File: src/rtl/pcie_phy_pkg.sv
// Shared PHY logical-layer symbols and framer state encodings.
// Used by the transmit framer and its SKP scheduler.
package pcie_phy_pkg;

  localparam logic [7:0] K_STP  = 8'hFB;
  localparam logic [7:0] K_SDP  = 8'h5C;
  localparam logic [7:0] K_END  = 8'hFD;
  localparam logic [7:0] K_EDB  = 8'hFE;
  localparam logic [7:0] K_PAD  = 8'hF7;
  localparam logic [7:0] K_COM  = 8'hBC;
  localparam logic [7:0] K_SKP  = 8'h1C;
  localparam logic [7:0] D_IDLE = 8'h00;

  typedef enum logic [2:0] {
    ST_IDLE,
    ST_PKT,
    ST_TAIL,
    ST_DROP,
    ST_SKP
  } framer_state_t;

endpackage

File: src/rtl/tx_skp_scheduler.sv
// SKP ordered-set interval counter; raises skp_pending on expiry,
// held until the framer reports the set was sent.
module tx_skp_scheduler #(
  parameter int SKP_INTERVAL = 295,
  parameter int CNT_W        = 16
) (
  input  logic clk,
  input  logic rst,
  input  logic en,
  input  logic skp_taken,
  output logic skp_pending
);

  logic [CNT_W-1:0] cnt;
  logic             expire;

  assign expire = (cnt == CNT_W'(SKP_INTERVAL - 1));

  always_ff @(posedge clk) begin
    if (rst || !en) begin
      cnt         <= '0;
      skp_pending <= 1'b0;
    end else begin
      cnt <= expire ? '0 : cnt + CNT_W'(1);
      if (expire)
        skp_pending <= 1'b1;
      else if (skp_taken)
        skp_pending <= 1'b0;
    end
  end

endmodule

File: src/rtl/tx_packet_framer.sv
// Gen1/Gen2 transmit framer: start/end/pad insertion, logical idle
// and SKP ordered sets on a single byte stream.
module tx_packet_framer
  import pcie_phy_pkg::*;
#(
  parameter int BYTES        = 4,
  parameter int SKP_INTERVAL = 295,
  parameter int CNT_W        = 16
) (
  input  logic               clk,
  input  logic               rst,
  input  logic               en,
  input  logic               in_valid,
  output logic               in_ready,
  input  logic [8*BYTES-1:0] in_data,
  input  logic               in_sop,
  input  logic               in_eop,
  input  logic [2:0]         in_last_cnt,
  input  logic               in_dllp,
  input  logic               in_nullify,
  output logic [8*BYTES-1:0] out_data,
  output logic [BYTES-1:0]   out_dk,
  output logic               out_valid,
  output logic               underrun
);

  localparam int W = 8 * BYTES;

  framer_state_t    state, state_nxt;
  logic [7:0]       carry, carry_nxt;
  logic             dllp, dllp_nxt;
  logic [W-1:0]     tail_data, tail_data_nxt;
  logic [BYTES-1:0] tail_dk, tail_dk_nxt;
  logic [W-1:0]     data_nxt;
  logic [BYTES-1:0] dk_nxt;
  logic             underrun_nxt;
  logic             skp_pending, skp_taken;
  logic             accept, is_dllp, split, load;
  logic [7:0]       lead, end_sym;
  logic [W-1:0]     frm_data, frm_tail;
  logic [BYTES-1:0] frm_dk, frm_tail_dk;
  int               n;

  tx_skp_scheduler #(
    .SKP_INTERVAL(SKP_INTERVAL),
    .CNT_W       (CNT_W)
  ) u_skp (
    .clk        (clk),
    .rst        (rst),
    .en         (en),
    .skp_taken  (skp_taken),
    .skp_pending(skp_pending)
  );

  always_comb begin
    in_ready = 1'b0;
    if (!rst && en) begin
      unique case (state)
        ST_IDLE:         in_ready = !skp_pending;
        ST_PKT, ST_DROP: in_ready = 1'b1;
        default:         in_ready = 1'b0;
      endcase
    end
  end

  assign accept  = in_valid && in_ready;
  assign is_dllp = (state == ST_IDLE) ? in_dllp : dllp;
  assign end_sym = (in_nullify && !is_dllp) ? K_EDB : K_END;
  assign lead    = (state == ST_IDLE) ? (in_dllp ? K_SDP : K_STP) : carry;
  assign load    = (state == ST_IDLE && !skp_pending && accept && in_sop)
                || (state == ST_PKT && in_valid);

  // Word layout: leading symbol, then data, then end symbol and PAD.
  // A word too full for the end symbol spills into the TAIL word.
  always_comb begin
    n = int'(in_last_cnt);
    if (n == 0 || n > BYTES)
      n = BYTES;
    frm_data      = '0;
    frm_dk        = '0;
    frm_tail      = '0;
    frm_tail_dk   = '0;
    frm_data[7:0] = lead;
    frm_dk[0]     = (state == ST_IDLE);
    for (int i = 1; i < BYTES; i++) begin
      if (!in_eop || i - 1 < n) begin
        frm_data[8*i +: 8] = in_data[8*(i-1) +: 8];
      end else begin
        frm_dk[i]          = 1'b1;
        frm_data[8*i +: 8] = (i - 1 == n) ? end_sym : K_PAD;
      end
    end
    for (int j = 0; j < BYTES; j++) begin
      if (j + BYTES - 1 < n) begin
        frm_tail[8*j +: 8] = in_data[W-8 +: 8];
      end else begin
        frm_tail_dk[j]     = 1'b1;
        frm_tail[8*j +: 8] = (j + BYTES - 1 == n) ? end_sym : K_PAD;
      end
    end
    split = in_eop && (n >= BYTES - 1);
  end

  always_comb begin
    state_nxt = state;
    if (!en) begin
      state_nxt = ST_IDLE;
    end else begin
      unique case (state)
        ST_IDLE: begin
          if (skp_pending)
            state_nxt = ST_SKP;
          else if (load)
            state_nxt = !in_eop ? ST_PKT : (split ? ST_TAIL : ST_IDLE);
        end
        ST_PKT: begin
          if (!in_valid)
            state_nxt = ST_DROP;
          else if (in_eop)
            state_nxt = split ? ST_TAIL : ST_IDLE;
        end
        ST_DROP: begin
          if (accept && in_eop)
            state_nxt = ST_IDLE;
        end
        default: state_nxt = ST_IDLE;
      endcase
    end
  end

  always_comb begin
    data_nxt      = {BYTES{D_IDLE}};
    dk_nxt        = '0;
    underrun_nxt  = 1'b0;
    carry_nxt     = carry;
    dllp_nxt      = dllp;
    tail_data_nxt = tail_data;
    tail_dk_nxt   = tail_dk;
    skp_taken     = 1'b0;
    if (en) begin
      if (state == ST_IDLE && skp_pending) begin
        for (int i = 0; i < BYTES; i++)
          data_nxt[8*i +: 8] = (i == 0) ? K_COM : K_SKP;
        dk_nxt = '1;
      end else if (state == ST_PKT && !in_valid) begin
        for (int i = 0; i < BYTES; i++)
          data_nxt[8*i +: 8] = (i == 0) ? carry : (i == 1) ? K_EDB : K_PAD;
        dk_nxt       = '1;
        dk_nxt[0]    = 1'b0;
        underrun_nxt = 1'b1;
      end else if (load) begin
        data_nxt      = frm_data;
        dk_nxt        = frm_dk;
        carry_nxt     = in_data[W-8 +: 8];
        tail_data_nxt = frm_tail;
        tail_dk_nxt   = frm_tail_dk;
        if (state == ST_IDLE)
          dllp_nxt = in_dllp;
      end else if (state == ST_TAIL) begin
        data_nxt = tail_data;
        dk_nxt   = tail_dk;
      end else if (state == ST_SKP) begin
        skp_taken = 1'b1;
        // Narrow bus: second half of COM,SKP,SKP,SKP.
        if (BYTES < 4) begin
          data_nxt = {BYTES{K_SKP}};
          dk_nxt   = '1;
        end
      end
    end
  end

  always_ff @(posedge clk) begin
    if (rst) begin
      state     <= ST_IDLE;
      carry     <= '0;
      dllp      <= 1'b0;
      tail_data <= '0;
      tail_dk   <= '0;
      out_data  <= '0;
      out_dk    <= '0;
      out_valid <= 1'b0;
      underrun  <= 1'b0;
    end else begin
      state     <= state_nxt;
      carry     <= carry_nxt;
      dllp      <= dllp_nxt;
      tail_data <= tail_data_nxt;
      tail_dk   <= tail_dk_nxt;
      out_data  <= data_nxt;
      out_dk    <= dk_nxt;
      out_valid <= en;
      underrun  <= underrun_nxt;
    end
  end

endmodule

File: config.mk
export PLATFORM = asap7
export DESIGN_NAME = tx_packet_framer
export DESIGN_NICKNAME = d
export VERILOG_FILES = /design/src/rtl/pcie_phy_pkg.sv /design/src/rtl/tx_skp_scheduler.sv /design/src/rtl/tx_packet_framer.sv
export SDC_FILE = /design/constraint.sdc
export NUM_CORES = 1
export LEC_CHECK = 0
export ABC_CLOCK_PERIOD_IN_PS = 310
export BUFFER_PORTS_ARGS = -buffer_cell BUFx3_ASAP7_75t_R
export CAP_MARGIN = 20
export CORE_ASPECT_RATIO = 1.75
export CORE_UTILIZATION = 35
export CORNER = BC
export DETAILED_ROUTE_END_ITERATION = 16
export PLACE_DENSITY = 0.57
export RECOVER_POWER = 25
export SETUP_SLACK_MARGIN = 40.0
export SKIP_LAST_GASP = 1
export SYNTH_ARGS = -nofsm -noshare
export SYNTH_HDL_FRONTEND = slang
export SYNTH_SLANG_ARGS = --single-unit
File: constraint.sdc
# times in ps, capacitances in fF
create_clock -name clk -period 310 [get_ports clk]
set_input_delay 46.5 -clock clk [delete_from_list [all_inputs] [get_ports clk]]
set_output_delay 46.5 -clock clk [all_outputs]
set_load 0.5 [all_outputs]
# [Word level (Yosys, flattened, before mapping)]
# Cells that the tools add are included.
[totals] reg_bits=103 in_bits=43 output_inout_bits=39
[op_classes] n_addsub=1 n_lt_le_gt_ge=9 n_eq_ne=14 muxes=53 bitwise_logic=3 reduce_logical=34
[op_table] cell="== test 4 x 32 -> 1 bit (first input constant)" count=3
[op_table] cell="less-than comparator 4 x 32 -> 1 bit (first input constant)" count=3
[op_table] cell="2-to-1 mux 32 bit" count=3
[op_table] cell="2-to-1 mux 8 bit" count=9
[op_table] cell="== test 3 x 32 -> 1 bit (first input constant)" count=2
[op_table] cell="less-than comparator 3 x 32 -> 1 bit (first input constant)" count=2
[op_table] cell="2-to-1 mux 4 bit" count=11
[op_table] cell="== test 2 x 32 -> 1 bit (first input constant)" count=1
[op_table] cell=">= comparator 32 x 3 -> 1 bit (second input constant)" count=1
[op_table] cell="logical NOT 32 bit" count=1
[op_table] cell="less-than comparator 1 x 32 -> 1 bit (first input constant)" count=1
[op_table] cell="less-than comparator 2 x 32 -> 1 bit (first input constant)" count=1
[op_table] cell="2-to-1 mux 29 bit" count=1
[op_table] cell="2-to-1 mux 3 bit" count=7
[op_table] cell="2-to-1 mux 1 bit" count=18
[op_table] cell="adder 16 x 1 -> 16 bit (second input constant)" count=1
[op_table] cell="== test 16 x 9 -> 1 bit (second input constant)" count=1
[op_table] cell="logical AND 1 bit" count=11
[op_table] cell="case mux 3 bit (3 select lines)" count=1
[op_table] cell="== test 3 x 2 -> 1 bit (second input constant)" count=2
[op_table] cell="logical NOT 1 bit" count=6
[op_table] cell="logical NOT 3 bit" count=2
[op_table] cell="logical OR 1 bit" count=6
[op_table] cell="OR reduction 2 bit" count=3
[op_table] cell="other kinds (14)" count=17

# [Logic depth before layout (Yosys ltp)]
# Gate-level depths: netlist of the first run.
[logic_depth] word_depth=14 mapped_depth=8 mapped_depth_nobuf=5

# [Modules after synthesis]
# A second synthesis of the first run with hierarchy kept.
[hier_totals] cells_unflattened=416 hier_area_um2=54.325
[by_module_without_submodules] mod="tx_packet_framer" n_inst=1 cells_each=339 area_each_um2=43.376 seq_area_each_um2=18.371
[by_module_without_submodules] mod="tx_skp_scheduler" n_inst=1 cells_each=77 area_each_um2=10.950 seq_area_each_um2=4.957

# [Worst setup path after synthesis of the first run]
# OpenSTA, ideal clock, no wires.
[synth_timing] kind="register to register" start="register u_skp.cnt[0]" end="register u_skp.cnt[15]" setup_time_ps=15.0 arrival_time_ps=200.3 slack_ps=94.7 path_stages_with_launch=6 n_path_buf=0 synth_period_minus_slack_ps=215.3 path_cell_list="DFFHQNx1 OR5x1 OR4x2 OR4x1 XOR2x2 AND2x2"
[synth_via] elab_chain_len=2 word_cells_on_any_way=3
[synth_lines] item="from (decl)" line_no="tx_skp_scheduler.sv:14" source="logic [CNT_W-1:0] cnt;"
[synth_lines] item="from (signal assigned)" line_no="tx_skp_scheduler.sv:24" source="cnt <= expire ? '0 : cnt + CNT_W'(1);"
[synth_lines] item="parallel branches: the longest is 2 deep, another holds adder 16 x 1 -> 16 bit"
# Parallel ways; which one is timed is not known.
# A chain may end at the register's enable or synchronous reset.

# [Worst setup path in the final report of the first run]
[layout_timing] start="input port rst" end="output port in_ready"
[layout_via] elab_chain_len=3
[layout_lines] item="from (decl)" line_no="tx_packet_framer.sv:11" source="input logic rst,"
[layout_lines] item="logical NOT 1 bit" line_no="tx_packet_framer.sv:57" source="if (!rst && en) begin"
[layout_lines] item="logical AND 1 bit" line_no="tx_packet_framer.sv:57"
[layout_lines] item="2-to-1 mux 1 bit" line_no="tx_packet_framer.sv:57"
[layout_lines] item="to (decl)" line_no="tx_packet_framer.sv:14" source="output logic in_ready,"
# No other way between the ends.

==> results.py, run 1 <==
metrics = {
    "outcome": {
        "outcome": "complete, no violations",
    },
    "place": {
        "routabilityCongestion": 0.5454,
        "place_area_um2": 60.55,
        "place_inst": 579,
        "dp_slack_ps": 64.09,
        "hpwl_um": 838.5,
        "numPortBuffers": 81,
    },
    "global_route": {
        "grt_pass1_wl_um": 1682,
        "grt_pass1_vias": 3500,
        "grt_max_degree": 24,
        "track_usage_pct": 6.692,
        "overflow": 0,
    },
    "route": {
        "via_count": 3598,
        "drc": 0,
        "wl_per_cell_um": 1.837,
        "first_pass_iters": 4,
        "ant_nets": 0,
        "first_iter_violations": 70,
        "via_per_inst": 6.047,
        "drt_wl_total_um": 1093,
    },
    "timing": {
        "setup_tns_ps": 0,
        "hold_ws_ps": 7.523,
        "worst_pin_slew_ps": 128.8,
        "fin_crit_sh_pct": 80.69,
        "relSlewSlack_pct": 59.76,
        "max_freq_ghz": 3.998,
        "skew_ps": 3.227,
        "finalHoldViolCount": 0,
        "fin_crit_ps": 250.1,
        "rsz0062_at_grt": "no",
        "setup_viol_count_final": 0,
        "layout_setup_ws_ps": 59.87,
        "drv_slew": 0,
    },
    "worst_setup_path": {
        "cp-end-kind": "output pin",
        "endpoint": "in_ready",
        "worstSetupStartpointType": "primary input",
        "critPathRequiredTime_ps": 264,
        "ff2ff_path_depth": 5,
        "r2r_start": "state[2]",
        "cp_max_fo": 16,
        "r2r_end": "carry[5]",
        "critPathKind": "in2out",
        "startpoint": "rst",
        "regToRegSetupSlack_ps": 66,
        "cp.arrival_ps": 204,
    },
    "pwr": {
        "max-vdd-ir-drop_mv": 4.609,
        "leakage_nw": 41.03,
        "power_mw": 0.8234,
        "p_per_area_nw_per_um2": 13110,
    },
    "die": {
        "core-area_um2": 146.2,
        "initial_core_util_pct": 35.57,
        "pin_count": 82,
        "fp-row-count": 59,
        "die_y_um": 18.13,
        "die_area_um2": 203.3,
        "die_x_um": 11.22,
    },
    "worst_hold_path": {
        "hold_path.class": "in2reg",
    },
    "synth": {
        "async_flop_share_pct": 0,
        "netlist-cell-type-count": 33,
        "synthFlopType": "DFFHQNx1",
        "synth_area_leader_cell": "DFFHQNx1",
        "ys_warn_count": 1,
        "yosys-top-cells-area": "DFFHQNx1, INVx1, OA211x2",
        "yosysMostFrequentCell": "DFFHQNx1",
        "synth_area_per_cell_um2": 0.1294,
        "synth_common_cells": "DFFHQNx1, INVx1, OA21x2, OA211x2, NAND2x1",
        "netlist_area_um2": 52.02,
        "ys_seq_area_share_pct": 44.84,
        "synth_nets": 445,
        "synthDominantCellAreaShare_pct": 44.84,
        "ys_seq_elements": 80,
        "netlist_instances": 402,
    },
    "clocking": {
        "cts_root_buffer": "BUFx4",
        "cts_buffer_depth": 2,
        "cts_tree": "done",
        "cts_resized": 0,
        "numCtsBuffers": 9,
        "clk-insertion-delay-late_ps": 49,
        "clk_pin_slew_ps": 20,
        "postCtsSetupBuffers": 0,
        "htree_levels": 3,
        "clkSinkCount": 80,
        "holdBufCountCts": 0,
    },
    "job": {
        "maxCapViolCount": 0,
    },
    "cells_and_area": {
        "drive_above_1_share_pct": 41.93,
        "design_area_um2": 62.80,
        "nFillCells": 811,
        "diodes": 0,
        "finalNonFillerCells": 595,
        "fin_util_pct": 42.94,
        "area_growth_pct": 20.71,
        "nets": 515,
    },
}
[sequential cells by signal, summed over array words and instances (netlist names)]
register,cells
tail_data,11
tail_dk,2
dllp,1
carry,8
out_data,32
u_skp.cnt,16
out_dk,4
u_skp.skp_pending,1
state,3
underrun,1
out_valid,1
[layout make-up]
class | count | area, µm² | share of cell area (%)
Multi-Input combinational cell | 228 | 23.50 | 37.43
Sequential cell | 80 | 23.33 | 37.15
Timing Repair Buffer | 82 | 6.780 | 10.80
Tap cell | 118 | 3.441 | 5.479
Inverter | 71 | 3.106 | 4.945
Clock buffer | 15 | 2.566 | 4.086
Clock inverter | 1 | 0.07290 | 0.1161
[cell usage in the layout (no fill, tap or decap)]
cell	synthesis	routed
AND2x2	16	16
AND2x4	1	1
AND3x1	21	21
AND3x4	1	1
AND4x1	6	6
AND4x2	1	1
AND5x1	1	1
AND5x2	1	1
AO21x1	19	19
AO221x1	5	5
AO22x1	3	3
AO32x1	2	2
AOI211x1	3	3
AOI21x1	2	2
BUFx12	0	3
BUFx2	15	28
BUFx24	0	2
BUFx3	3	55
BUFx4	0	9
DFFHQNx1	80	80
INVx1	71	71
INVx3	0	1
NAND2x1	24	24
NAND3x1	1	1
NOR2x1	9	9
OA211x2	26	26
OA21x2	29	29
OA22x2	5	5
OAI21x1	6	6
OAI22x1	2	2
OR2x2	17	17
OR3x1	18	18
OR4x1	3	3
OR4x2	1	1
OR5x1	1	1
XOR2x2	4	4
[how the worst min path moves through the flow]
stage	start	endpoint	slack, ps	cells after the start
floorplan	tail_data[3]	tail_data[3]	39	1
global placement	tail_data[3]	tail_data[3]	41	1
detailed placement	tail_data[3]	tail_data[3]	42	1
CTS	rst	tail_dk[0]	5	2
global route	in_data[4]	out_data[12]	5	2
finish	in_data[4]	out_data[12]	8	2
[layer usage]
layer,GRT usage [%],up-vias,routed length [µm],part of all wire [%]
M1,-,1482,-,-
M2,11.86,1872,367,34
M3,14.83,192,571,52
M4,2.669,52,90,8.2
M5,3.122,0,63,5.8
M6,0,0,0,0
M7,0,-,0,0
[logic make-up after synthesis]
| kind of cell | synth area share (%) |
|---|---|
| AO/OA/AOI/OAI | 22.09 |
| XOR/XNOR | 1.233 |
| buffers and inverters | 9.978 |
| flip-flops | 44.84 |
| AND/OR/NAND/NOR | 21.86 |
[worst max-delay path, stage by stage]
cell	delay, ps
BUFx2	19
INVx1	19
NAND2x1	31
INVx1	47
AND3x1	25
BUFx3	12
[where the power goes]
part	total [mW]	leakage, nW	internal [mW]	switching (mW)
Clock	0.366	2.38	0.225	0.140
Combinational	0.0610	25.5	0.0322	0.0288
Sequential	0.397	13.2	0.394	0.00302
Note: power is estimated with default switching activity, not from simulation.
==> run 2, diff against run 1 <==
- ABC_CLOCK_PERIOD_IN_PS: 310 -> 211
- PLACE_DENSITY: 0.57 -> 0.59
- clock period: 310 -> 211 ps (I/O delays scaled with it)
==> results.py, run 2 (synthesized netlist as in run 1, its figures left out) <==
metrics = {
    "worst_hold_path": {
        "hold_path.class": "in2reg",
    },
    "pwr": {
        "max-vdd-ir-drop_mv": 4.431,
        "p_per_area_nw_per_um2": 16950,
        "leakage_nw": 50.37,
    },
    "clocking": {
        "htree_levels": 3,
        "clk_pin_slew_ps": 20,
        "cts_buffer_depth": 2,
        "cts_root_buffer": "BUFx4",
        "clkSinkCount": 80,
        "numCtsBuffers": 9,
        "clk-insertion-delay-late_ps": 48,
        "cts_tree": "done",
    },
    "timing": {
        "fin_crit_ps": 192.4,
        "setup_viol_count_final": 0,
        "max_freq_ghz": 5.198,
        "worst_pin_slew_ps": 61.07,
        "drv_slew": 0,
        "relSlewSlack_pct": 80.92,
        "skew_ps": 3.054,
        "rsz0062_at_grt": "yes",
        "fin_crit_sh_pct": 91.18,
        "layout_setup_ws_ps": 18.62,
        "finalHoldViolCount": 0,
    },
    "die": {
        "fp-row-count": 59,
        "die_area_um2": 203.3,
        "pin_count": 82,
        "core-area_um2": 146.2,
        "die_y_um": 18.13,
        "initial_core_util_pct": 35.57,
        "die_x_um": 11.22,
    },
    "cells_and_area": {
        "area_growth_pct": 33.69,
        "largest_register": "out_data",
        "nFillCells": 771,
        "layout_common_cells": "BUFx3, DFFHQNx1, INVx1, BUFx2, OA21x2",
        "drive_above_1_share_pct": 52.34,
        "final_common_cell": "BUFx3",
        "largestRegisters": "out_data x32, u_skp.cnt x16, tail_data x11",
        "nets": 573,
        "design_area_um2": 69.55,
        "diodes": 0,
        "largest_reg_flops": 32,
    },
    "place": {
        "routabilityCongestion": 0.5689,
        "place_area_um2": 62.65,
        "numPortBuffers": 81,
        "hpwl_um": 857.4,
        "dp_slack_ps": 8.907,
    },
    "route": {
        "drc": 0,
        "via_per_inst": 6.011,
        "ant_nets": 0,
        "drt_wl_total_um": 1213,
        "via_count": 3925,
        "first_iter_violations": 63,
        "first_pass_iters": 4,
        "wl_per_cell_um": 1.858,
    },
    "outcome": {
        "outcome": "complete, no violations",
    },
    "global_route": {
        "grt_pass1_vias": 3727,
        "overflow": 0,
        "grt_pass1_wl_um": 1842,
        "track_usage_pct": 7.312,
        "grt_max_degree": 24,
    },
    "job": {
        "maxCapViolCount": 0,
    },
    "worst_setup_path": {
        "cp-end-kind": "flop",
        "worstSetupStartpointType": "flop",
        "cp_max_fo": 6,
        "critPathKind": "reg2reg",
        "critPathRequiredTime_ps": 252,
        "cp.arrival_ps": 233,
    },
}
-- run 2: repair_timing --
| action | CTS | global route |
|---|---|---|
| setup buffers | 16 | 7 |
| hold buffers | 3 | 2 |
| resized for setup | 27 | 11 |
| pin swaps | 30 | 13 |
| endpoints found under the setup margin | 74 | 72 |
| hold endpoints to repair | 3 | 2 |
| cloned | 9 | 0 |
-- run 2: cell type report --
| class | instances | area, µm² | share of cell area (%) |
|---|---|---|---|
| Clock buffer | 12 | 1.910 | 2.746 |
| Sequential cell | 80 | 23.34 | 33.56 |
| Clock inverter | 4 | 0.6707 | 0.9644 |
| Inverter | 71 | 3.208 | 4.612 |
| Timing Repair Buffer | 135 | 11.91 | 17.13 |
| Tap cell | 118 | 3.441 | 4.948 |
| Multi-Input combinational cell | 233 | 25.06 | 36.04 |
-- run 2: power breakdown --
group	switching (mW)	total, mW	internal, mW
sequential	0.00339	0.581	0.577
combinational	0.0495	0.109	0.0589
clock	0.233	0.490	0.257
-- run 2: per-layer routing --
layer | track usage [%] | wire length [µm] | vias to the layer above
M7 | 0 | 0 | -
M1 | - | - | 1605
M6 | 0 | 0 | 0
M5 | 2.881 | 62 | 0
M2 | 12.77 | 386 | 2062
M4 | 2.789 | 105 | 52
M3 | 16.83 | 658 | 206
-- run 2: path summary, 6_finish.rpt --
| kind | from | endpoint | slack [ps] | cells past startpoint |
|---|---|---|---|---|
| setup reg to reg | u_skp.cnt[4] | u_skp.cnt[15] | 19 | 5 |
| hold reg to reg | tail_data[3] | tail_data[3] | 40 | 1 |
| setup / recovery | u_skp.cnt[4] | u_skp.cnt[15] | 19 | 5 |
| hold / removal | in_eop | state[0] | 2 | 3 |
-- run 2: metrics by stage --
step / cells / hold WS, ps / power [mW] / TNS, ps / util [%]
global placement: 600 / 39.88 / 0.7012 / 0 / 42.84
detailed placement: 600 / 39.89 / 0.7016 / 0 / 42.84
finish: 653 / 2.492 / 1.179 / 0 / 47.56
CTS: 644 / 0.2076 / 1.181 / 0 / 47.08
global route: 653 / 1.269 / 1.204 / 0 / 47.56
floorplan: 402 / 34.63 / 0.6636 / -3.979 / -
-- run 2: critical path, cell delays in order (launching register included) --
cell and delay (ps):
DFFHQNx1 40, OR5x1 37, OR4x2 39, OR4x1 29, XOR2x2 25, AND2x2 14
==> run 3, diff against run 2 <==
- ABC_CLOCK_PERIOD_IN_PS: 211 -> 220
- PLACE_DENSITY: 0.59 -> 0.57
- clock period: 211 -> 220 ps (I/O delays scaled with it)
==> results.py, run 3 (synthesized netlist as in run 1, its figures left out) <==
metrics = {
    "global_route": {
        "track_usage_pct": 7.371,
        "grt_pass1_wl_um": 1860,
        "grt_max_degree": 23,
        "overflow": 0,
        "grt_pass1_vias": 3726,
    },
    "die": {
        "fp-row-count": 59,
        "pin_count": 82,
        "die_y_um": 18.13,
        "die_area_um2": 203.3,
        "core-area_um2": 146.2,
        "die_x_um": 11.22,
        "initial_core_util_pct": 35.57,
    },
    "worst_setup_path": {
        "regToRegSetupSlack_ps": 26,
        "worstSetupStartpointType": "primary input",
        "critPathKind": "in2out",
        "cp_max_fo": 23,
        "ff2ff_path_depth": 7,
        "r2r_start": "state[1]",
        "r2r_end": "out_data[0]",
        "critPathRequiredTime_ps": 187,
        "cp.arrival_ps": 166,
        "cp-end-kind": "output pin",
    },
    "worst_hold_path": {
        "worstHoldPathCells": 2,
        "hold_path.startpoint": "in_data[30]",
        "min_to": "carry[6]",
        "hold_path.class": "in2reg",
    },
    "timing": {
        "fin_crit_ps": 198.7,
        "fin_crit_sh_pct": 90.30,
        "relSlewSlack_pct": 79.77,
        "rsz0062_at_grt": "yes",
        "worst_pin_slew_ps": 64.74,
        "drv_slew": 0,
        "setup_viol_count_final": 0,
        "skew_ps": 3.308,
        "setup_tns_ps": 0,
        "max_freq_ghz": 5.034,
        "layout_setup_ws_ps": 21.34,
        "finalHoldViolCount": 0,
    },
    "route": {
        "drt_wl_total_um": 1232,
        "drc": 0,
        "via_per_inst": 5.975,
        "via_count": 3836,
        "first_iter_violations": 117,
        "first_pass_iters": 4,
        "wl_per_cell_um": 1.919,
        "ant_nets": 0,
    },
    "place": {
        "hpwl_um": 907.4,
        "dp_slack_ps": 10.70,
        "routabilityCongestion": 0.5541,
        "numPortBuffers": 81,
    },
    "pwr": {
        "pwr-share-seq_pct": 52.7,
        "max-vdd-ir-drop_mv": 5.729,
        "leakage_nw": 47.99,
        "combPwrFrac_pct": 9.5,
        "netSwitchingFraction_pct": 23.27,
        "p_sw_mw": 0.2462,
        "clkPwrFrac_pct": 37.8,
        "p_int_mw": 0.8121,
        "p_per_area_nw_per_um2": 15730,
    },
    "cells_and_area": {
        "nets": 562,
        "largest_register": "out_data",
        "largest_reg_flops": 32,
        "layout_common_cells": "BUFx3, DFFHQNx1, INVx1, BUFx2, OA21x2",
        "diodes": 0,
        "final_common_cell": "BUFx3",
        "drive_above_1_share_pct": 49.62,
        "nFillCells": 785,
        "largestRegisters": "out_data x32, u_skp.cnt x16, tail_data x11",
        "area_growth_pct": 29.37,
    },
    "clocking": {
        "clkSinkCount": 80,
        "numCtsBuffers": 9,
        "cts_buffer_depth": 2,
        "cts_root_buffer": "BUFx4",
        "clk_pin_slew_ps": 18,
        "cts_tree": "done",
        "htree_levels": 3,
        "clk-insertion-delay-late_ps": 48,
    },
    "job": {
        "maxCapViolCount": 0,
    },
    "outcome": {
        "outcome": "complete, no violations",
    },
}
-- run 3: what timing repair did --
item                                    CTS  global route
setup buffers                            15             5
endpoints found under the setup margin   68            54
pin swaps                                10            18
hold endpoints to repair                  5             0
gates cloned                              3             3
gates resized for setup                  13            10
hold buffers                              3             0
-- run 3: cell type report --
cell class              instances  area [µm²]  area share, %
repair buffers                126       11.07          16.44
inverters                      71       3.164          4.701
clock inverters                 3      0.2479         0.3683
flip-flops and latches         80       23.36          34.71
well taps                     118       3.441          5.113
multi-input cells             231       24.33          36.16
clock buffers                  13       1.691          2.513
-- run 3: worst max-delay path by stage --
stage                 startpoint       endpoint  slack, ps
floorplan           u_skp.cnt[0]  u_skp.cnt[15]          6
global placement             rst   out_data[17]         12
detailed placement           rst   out_data[17]         11
CTS                     state[1]       in_ready         25
global route                 rst       in_ready         17
finish                       rst       in_ready         21
-- run 3: per-stage QoR --
| step | total power, mW | cell area, µm² | cells | utilization [%] | hold WS [ps] |
|---|---|---|---|---|---|
| 3_3_place_gp | 0.6714 | 62.33 | 597 | 42.62 | 39.89 |
| 6_report | 1.058 | 67.30 | 642 | 46.02 | 4.676 |
| 3_5_place_dp | 0.6717 | 62.33 | 597 | 42.62 | 40.16 |
| 2_1_floorplan | 0.6360 | 52.46 | 402 | - | 35.98 |
| 5_1_grt | 1.081 | 67.30 | 642 | 46.02 | 2.246 |
| 4_1_cts | 1.063 | 66.66 | 634 | 45.58 | 3.132 |
-- run 3: power groups by stage --
| stage | combinational [mW] | sequential (mW) | clock, mW |
|---|---|---|---|
| after CTS | 0.0996 | 0.558 | 0.405 |
| after detailed placement | 0.0923 | 0.579 | 0 |
| final | 0.101 | 0.558 | 0.400 |
| after global placement | 0.0920 | 0.579 | 0 |
| after global routing | 0.105 | 0.558 | 0.418 |
| after floorplan | 0.0563 | 0.580 | 0 |
-- run 3: layer usage --
| metal | GRT usage (%) | vias to the layer above | routed length, µm |
|---|---|---|---|
| M7 | 0 | - | 0 |
| M6 | 0 | 0 | 0 |
| M5 | 2.639 | 0 | 44 |
| M4 | 2.227 | 47 | 93 |
| M3 | 17.57 | 177 | 704 |
| M2 | 12.91 | 2032 | 390 |
| M1 | - | 1580 | - |
-- run 3: worst max-delay path: stages --
cell,delay (ps)
BUFx3,13
INVx1,9
BUFx2,33
NAND2x2,22
INVx3,15
AND3x1,19
BUFx3,13
